==> src/rtl/mux_arb_pkg.sv <==
// Shared constants, output-register state encoding and the round-robin
// pointer increment used by the arbiter.
package mux_arb_pkg;

  localparam int N_REQ_DEF = 4;
  localparam int WIDTH_DEF = 8;

  // Output register occupancy: EMPTY means out_valid=0, FULL means out_valid=1.
  typedef enum logic {
    ST_EMPTY = 1'b0,
    ST_FULL  = 1'b1
  } out_state_e;

  // Pointer moves one past the last winner and wraps from n-1 back to 0,
  // so values >= n are never produced for non-power-of-two n.
  function automatic int unsigned rr_next(input int unsigned ptr, input int unsigned n);
    return (ptr == n - 1) ? 0 : ptr + 1;
  endfunction

endpackage

==> src/rtl/mux_rr_arbiter_rr_pick.sv <==
// Combinational round-robin pick: lowest valid index at or above ptr,
// otherwise lowest valid index overall. Done as a scan over a double-width
// vector whose low half is masked below ptr and whose high half is unmasked.
module rr_pick #(
  parameter  int N_REQ = 4,
  localparam int SRC_W = $clog2(N_REQ)
) (
  input  logic [N_REQ-1:0] req_valid,
  input  logic [SRC_W-1:0] ptr,
  output logic [SRC_W-1:0] grant,
  output logic             any
);

  logic [N_REQ-1:0]   masked;
  logic [2*N_REQ-1:0] dbl;
  int                 first_idx;
  logic               found;

  // Build the masked/unmasked double vector and find its lowest set bit.
  always_comb begin
    masked    = '0;
    found     = 1'b0;
    first_idx = 0;
    for (int i = 0; i < N_REQ; i++) begin
      masked[i] = req_valid[i] && (i >= int'(ptr));
    end
    dbl = {req_valid, masked};
    for (int j = 0; j < 2 * N_REQ; j++) begin
      if (!found && dbl[j]) begin
        found     = 1'b1;
        first_idx = j;
      end
    end
  end

  // Fold the double-width index back into requester space.
  always_comb begin
    any   = |req_valid;
    grant = (first_idx >= N_REQ) ? SRC_W'(first_idx - N_REQ) : SRC_W'(first_idx);
  end

endmodule

==> src/rtl/mux_rr_arbiter.sv <==
// N_REQ:1 round-robin arbiter with a one-entry registered output.
// Handshake: a transfer happens on a rising edge where valid and ready are
// both high; ready may depend combinationally on valid, valid never waits
// for ready, and data must be held stable while valid is high and not
// accepted on the consumer side.
module mux_rr_arbiter
  import mux_arb_pkg::*;
#(
  parameter  int N_REQ = N_REQ_DEF,
  parameter  int WIDTH = WIDTH_DEF,
  localparam int SRC_W = $clog2(N_REQ)
) (
  input  logic                   clk,
  input  logic                   rst,
  input  logic [N_REQ-1:0]       req_valid,
  input  logic [N_REQ*WIDTH-1:0] req_data,
  output logic [N_REQ-1:0]       req_ready,
  output logic                   out_valid,
  output logic [WIDTH-1:0]       out_data,
  output logic [SRC_W-1:0]       out_src,
  input  logic                   out_ready
);

  out_state_e       state_q, state_d;
  logic [WIDTH-1:0] out_data_q, out_data_d;
  logic [SRC_W-1:0] out_src_q, out_src_d;
  logic [SRC_W-1:0] ptr_q, ptr_d;

  logic [SRC_W-1:0] grant;
  logic             any;
  logic             load;
  logic             accept;

  rr_pick #(
    .N_REQ (N_REQ)
  ) u_pick (
    .req_valid (req_valid),
    .ptr       (ptr_q),
    .grant     (grant),
    .any       (any)
  );

  // Output register can take a new word when empty or being drained now.
  // Accepting is blocked during reset: the registers are held cleared, so a
  // word granted then would be silently lost.
  always_comb begin
    load   = (state_q == ST_EMPTY) || out_ready;
    accept = load && any && !rst;
  end

  // One-hot ready toward the granted requester only.
  always_comb begin
    req_ready = '0;
    for (int i = 0; i < N_REQ; i++) begin
      req_ready[i] = accept && (grant == SRC_W'(i));
    end
  end

  // Next-state: reload on accept, drain to EMPTY when nothing is pending.
  always_comb begin
    state_d    = state_q;
    out_data_d = out_data_q;
    out_src_d  = out_src_q;
    ptr_d      = ptr_q;
    if (load) begin
      if (any) begin
        state_d    = ST_FULL;
        out_data_d = req_data[int'(grant)*WIDTH +: WIDTH];
        out_src_d  = grant;
        ptr_d      = SRC_W'(rr_next(32'(grant), 32'(N_REQ)));
      end else begin
        state_d = ST_EMPTY;
      end
    end
  end

  // State registers, cleared asynchronously.
  always_ff @(posedge clk or posedge rst) begin
    if (rst) begin
      state_q    <= ST_EMPTY;
      out_data_q <= '0;
      out_src_q  <= '0;
      ptr_q      <= '0;
    end else begin
      state_q    <= state_d;
      out_data_q <= out_data_d;
      out_src_q  <= out_src_d;
      ptr_q      <= ptr_d;
    end
  end

  // Output register drives the consumer directly.
  always_comb begin
    out_valid = (state_q == ST_FULL);
    out_data  = out_data_q;
    out_src   = out_src_q;
  end

endmodule

==> config.mk <==
export PLATFORM = asap7
export DESIGN_NAME = mux_rr_arbiter
export DESIGN_NICKNAME = d
export VERILOG_FILES = /design/src/rtl/mux_arb_pkg.sv /design/src/rtl/mux_rr_arbiter_rr_pick.sv /design/src/rtl/mux_rr_arbiter.sv
export SDC_FILE = /design/constraint.sdc
export NUM_CORES = 1
export LEC_CHECK = 0
export BUFFER_PORTS_ARGS = -buffer_cell BUFx2_ASAP7_75t_R
export CAP_MARGIN = 20
export CORE_AREA = 0.8 0.8 9.3 5.3
export CORNER = TC
export CTS_CLUSTER_SIZE = 25
export DETAILED_ROUTE_END_ITERATION = 6
export DIE_AREA = 0 0 10.1 6.1
export PLACE_DENSITY_LB_ADDON = 0.3
export SLEW_MARGIN = 20
export SYNTH_ARGS = -nofsm -noshare
export SYNTH_HDL_FRONTEND = slang
export SYNTH_HIERARCHICAL = 1
export SYNTH_MINIMUM_KEEP_SIZE = 0
export SYNTH_SLANG_ARGS = --single-unit
==> constraint.sdc <==
# times in ps, capacitances in fF
create_clock -name clk -period 350 [get_ports clk]
set_input_delay 35 -clock clk [delete_from_list [all_inputs] [get_ports clk]]
set_output_delay 35 -clock clk [all_outputs]
set_load 0.5 [all_outputs]
==> impl_metrics.ini, run 1 <==
[route]
m3WireLength_um = 150
detail-route-antenna-nets = 0
wire_per_inst_um = 1.640
vias_per_cell = 5.948
drt_iter0_drc = 19
via_count = 1255
firstDrtPassIters = 2
drt-total-wl_um = 346
drc_errors = 0
m2Wirelength_um = 134
routed-wl-m4_um = 40

[grt]
gr-total-overflow = 0
grt_max_degree = 22
grt_pass1_wl_um = 575
grt.total_usage_pct = 7.526
first_global_vias = 1308

[cts]
clk_pin_slew_ps = 26
cts_tree = built
clockRootBuffer = BUFx2
clock_path_buffers = 2
htree_levels = 1
clk_latency_ps = 43
postCtsSetupRepairBufs = 0
cts_resized = 0
hold_buffers = 0
cts_buffers = 3
cts.sinks = 13

[finish]
final_util_pct = 60.79
nFillCells = 220
drive_gt1_share_pct = 67.60
fin_cells = 211
area_delta_synth_final_pct = 27.78
layout.nets = 219
design_area_sq_um = 22.26
n_antenna_cell = 0

[floorplanning]
dieArea_sq_um = 61.61
die_y_um = 6.100
rows = 16
fp.coreArea_sq_um = 36.63
initial_core_util_pct = 47.57
chipWidth_um = 10.10
pin_count = 54

[synth]
synth_top_cell_by_area = DFFASRHQNx1
yosysWarnings = 33
syn_area_per_cell_sq_um = 0.1502
synth_area_leaders = DFFASRHQNx1, AO211x2, AND2x2
async_flop_share_pct = 100.0
yosys.cell_count.top_type = AND2x2
synthTopCellsByCount = AND2x2, INVx1, AO211x2
synth_cell_type_count = 24
synth-seq-area-share_pct = 28.28
syn_area_sq_um = 17.42
syn-instance-count = 116
ys.flop_type = DFFASRHQNx1
synth_top_cell_area_share_pct = 28.28
yosys_register_bits = 13

[worst_setup_path]
crit_arrival_ps = 296
worstPathRequired_ps = 315
crit_path_end_kind = output port
crit_fanout = 21
startpoint_type = flip-flop
worstSetupPathType = flip-flop to output port

[place]
dp_cells = 207
portBuffers = 53
dp_hpwl_um = 293
gp_congestion = 0.5422
dp_slack_ps = 59.57
dpl_cell_area_sq_um = 21.93

[timing]
fin_setup_tns_ps = 0
rsz0062_at_grt = false
hold_viol_final = 0
final.period_utilization_pct = 94.50
drv_slew = 0
finClkSkew_ps = 3.661
worst_pin_slew_ps = 127.6
timing.final.ws_setup_ps = 19.23
clock.fmax_ghz = 3.023
max_slew_margin_pct = 60.11
fin_crit_ps = 330.8
finalSetupViolations = 0

[power]
irDropWorstVdd_v = 0.002640
power_leakage_nw = 14.81
p_per_area_mw_per_mm2 = 11380

[status]
outcome = complete, no violations

[worst_hold_path]
hp-class = input port to flip-flop

[job]
drv_cap = 0
-- layout make-up --
| cell class | count | area, sq um | area share (%) |
|---|---|---|---|
| multi-input combinational | 75 | 10.59 | 47.54 |
| tap | 32 | 0.9331 | 4.191 |
| clock buffer | 4 | 0.2916 | 1.310 |
| tie | 13 | 0.5686 | 2.554 |
| sequential | 13 | 4.928 | 22.13 |
| timing repair buffer | 54 | 3.951 | 17.75 |
| inverter | 20 | 1.006 | 4.519 |
-- stage by stage --
step	hold slack, ps	total power, mW
after CTS	17.99	0.2542
final	18.26	0.2533
after global placement	67.27	0.2254
after floorplan	43.10	0.2058
after detailed placement	68.82	0.2281
after global routing	16.90	0.2653
-- report_power, final --
part	total [mW]	internal (mW)	switching, mW
sequential	0.0690	0.0641	0.00484
combinational	0.158	0.0825	0.0751
clock	0.0267	0.0116	0.0150
total	0.253	0.158	0.0950
-- state kept, by name, summed over array words and instances, names as in the netlist --
signal and flops:
out_src 2, ptr_q 2, out_valid 1, out_data 8
-- per-layer routing --
layer  GRT usage, %  vias up  share of wire [%]
M3            14.70       85                 43
M5            3.057        0                5.8
M7                0        -                  0
M1                -      505                  -
M4            2.545       24                 12
M6                0        0                  0
M2            16.49      641                 39
-- layout by cell type (no fill, tap or decap), types with 3 or more instances in the layout --
cell type and instances:
AND2x2 24, AND3x1 4, AO211x2 16, AO21x1 3, AO31x2 8, BUFx2 57
DFFASRHQNx1 13, INVx1 15, INVx2 3, NAND2x1 5, OA21x2 5, TIEHIx1 13
-- kinds of logic after synthesis --
| family | after synthesis | synth area share, % |
|---|---|---|
| XOR/XNOR | 1 | 0.9205 |
| buffers and inverters | 27 | 10.71 |
| other | 1 | 0.2510 |
| flip-flops | 13 | 28.28 |
| AND/OR/NAND/NOR | 37 | 19.58 |
| AO/OA/AOI/OAI | 37 | 40.25 |
-- critical path, cell delays in order (launching register included) --
cell,delay [ps]
DFFASRHQNx1,61
INVx2,16
NAND2x1,19
AND3x1,26
OA22x2,52
INVx5,34
AND3x1,26
BUFx2,18
-- path summary, 6_finish.rpt --
check	from	endpoint	slack (ps)	cells past startpoint
max	ptr_q[1]$_DFFE_PP0P_	req_ready[1]	19	7
max in group asynchronous	rst	out_data[3]$_DFFE_PP0P_	303	2
min reg2reg	out_src[0]$_DFFE_PP0P_	out_src[0]$_DFFE_PP0P_	72	2
min	out_ready	out_valid$_DFFE_PP0P_	18	3
max reg2reg	ptr_q[1]$_DFFE_PP0P_	ptr_q[1]$_DFFE_PP0P_	62	8
min in group asynchronous	rst	out_valid$_DFFE_PP0P_	20	2
No activity file was read; power rests on OpenSTA's default activity.
==> run 2, diff against run 1 <==
--- a/config.mk
+++ b/config.mk
@@ -7,11 +7,12 @@
 export LEC_CHECK = 0
 export BUFFER_PORTS_ARGS = -buffer_cell BUFx2_ASAP7_75t_R
 export CAP_MARGIN = 20
-export CORE_AREA = 0.8 0.8 9.3 5.3
+export CORE_AREA = 0.5 0.5 9 5
 export CORNER = TC
 export CTS_CLUSTER_SIZE = 25
 export DETAILED_ROUTE_END_ITERATION = 6
-export DIE_AREA = 0 0 10.1 6.1
+export DIE_AREA = 0 0 9.5 5.5
+export MAX_ROUTING_LAYER = M5
 export PLACE_DENSITY_LB_ADDON = 0.3
 export SLEW_MARGIN = 20
 export SYNTH_ARGS = -nofsm -noshare
==> impl_metrics.ini, run 2 (synthesis gave the netlist of run 1 again) <==
[timing]
drv_slew = 0
finalSetupViolations = 0
max_slew_margin_pct = 76.28
fin_crit_ps = 337.2
finClkSkew_ps = 2.752
final.period_utilization_pct = 96.33
hold_viol_final = 0
worst_pin_slew_ps = 75.89
fin_setup_tns_ps = 0
clock.fmax_ghz = 2.966
rsz0062_at_grt = false

[finish]
n_antenna_cell = 0
layout.nets = 226
final_common_cell = BUFx2
drive_gt1_share_pct = 67.74
largest_reg_flops = 8
final_cell_mix = BUFx2, AND2x2, INVx1
fin_cells = 218
area_delta_synth_final_pct = 31.13

[route]
drc_errors = 0
drt-total-wl_um = 367
routed-wl-m4_um = 26
vias_per_cell = 6.128
detail-route-antenna-nets = 0
firstDrtPassIters = 4
drt_iter0_drc = 13
m3WireLength_um = 163
wire_per_inst_um = 1.683
via_count = 1336
m2Wirelength_um = 154

[worst_setup_path]
crit_arrival_ps = 302
path_buf_inv = 3
path_cells = INVx1 > NAND2x1 > AO21x1 > OA211x2 > INVx3 > AND3x1 > BUFx2
cp.depth = 7
worstPathRequired_ps = 315
slowest_delay_ps = 58
startpoint = ptr_q[1]$_DFFE_PP0P_
reg2reg_from = ptr_q[0]$_DFFE_PP0P_
startpoint_type = flip-flop
worstSetupPathType = flip-flop to output port
reg2reg_slack_ps = 32
crit_fanout = 10
crit_path_top_delay_cell = DFFASRHQNx1
crit_path_end_kind = output port
rr_worst_depth = 8
cpLargestDelayFamily = compound AO/OA/AOI/OAI gates

[floorplanning]
rows = 16
pin_count = 54
dieArea_sq_um = 52.25
chipWidth_um = 9.500
initial_core_util_pct = 47.88
die_y_um = 5.500
fp.coreArea_sq_um = 36.39

[grt]
grt_pass1_wl_um = 564
grt_max_degree = 22
first_global_vias = 1297
gr-total-overflow = 0
grt.total_usage_pct = 11.60

[cts]
clockRootBuffer = BUFx2
cts_buffers = 3
hold_buffers = 0
htree_levels = 1
clock_path_buffers = 2
cts.sinks = 13
clk_pin_slew_ps = 26
cts_tree = built
clk_latency_ps = 42

[power]
p_per_area_mw_per_mm2 = 11580
power_leakage_nw = 15.47
irDropWorstVdd_v = 0.002849

[place]
portBuffers = 53
dp_cells = 209
gp_congestion = 0.5782
dp_hpwl_um = 298.1

[status]
outcome = complete, no violations

[worst_hold_path]
hp-class = input port to async pin

[job]
drv_cap = 0
[run 2: changes by cell type in the layout (fill, tap and decap cells not counted), sizes merged]
cell and change:
BUF +7
[run 2: tightest hold or removal path, cell delays in order]
cell and delay (ps):
BUFx2 16, INVx1 12, BUFx3 32
[run 2: repair_timing]
| action | 4_1_cts | 5_1_grt |
|---|---|---|
| endpoints found under the setup margin | 0 | 2 |
| resized for setup | 0 | 1 |
| setup buffers | 0 | 5 |
[run 2: worst paths after layout]
kind,endpoint
setup / recovery,req_ready[2]
setup reg to reg,out_data[6]$_DFFE_PP0P_
hold reg to reg,out_src[0]$_DFFE_PP0P_
min in group clk,out_valid$_DFFE_PP0P_
max in group asynchronous,out_data[2]$_DFFE_PP0P_
hold / removal,out_data[4]$_DFFE_PP0P_
[run 2: final cells by class]
type / instances / area, sq um
repair buffers: 61 / 4.564
tie cells: 13 / 0.5686
multi-input cells: 75 / 10.59
clock buffers: 4 / 0.2916
fillers: 202 / 13.54
well taps: 32 / 0.9331
inverters: 20 / 0.9769
flip-flops and latches: 13 / 4.928
[run 2: stage by stage]
| step | utilization, % | power [mW] | hold slack (ps) | setup WS, ps | cell area, sq um |
|---|---|---|---|---|---|
| after floorplan | - | 0.2058 | 43.10 | 71.36 | 17.95 |
| after global placement | 60.74 | 0.2272 | 67.33 | 64.50 | 22.10 |
| after detailed placement | 60.74 | 0.2301 | 69.68 | 56.57 | 22.10 |
| after CTS | 61.54 | 0.2558 | 18.86 | 5.688 | 22.39 |
| after global routing | 62.78 | 0.2740 | 17.76 | 3.672 | 22.85 |
| final | 62.78 | 0.2647 | 19.60 | 12.84 | 22.85 |
[run 2: routing by layer]
layer  global-route usage (%)  part of all wire, %
M4                      2.927                  7.1
M2                      20.15                   42
M6                          -                    0
M3                      17.32                   44
M7                          -                    0
M5                      3.318                  6.0
[run 2: power by group]
part | switching (mW) | internal, mW | total, mW
clock | 0.0150 | 0.0116 | 0.0266
combinational | 0.0797 | 0.0898 | 0.169
sequential | 0.00451 | 0.0641 | 0.0686
total | 0.0992 | 0.165 | 0.265
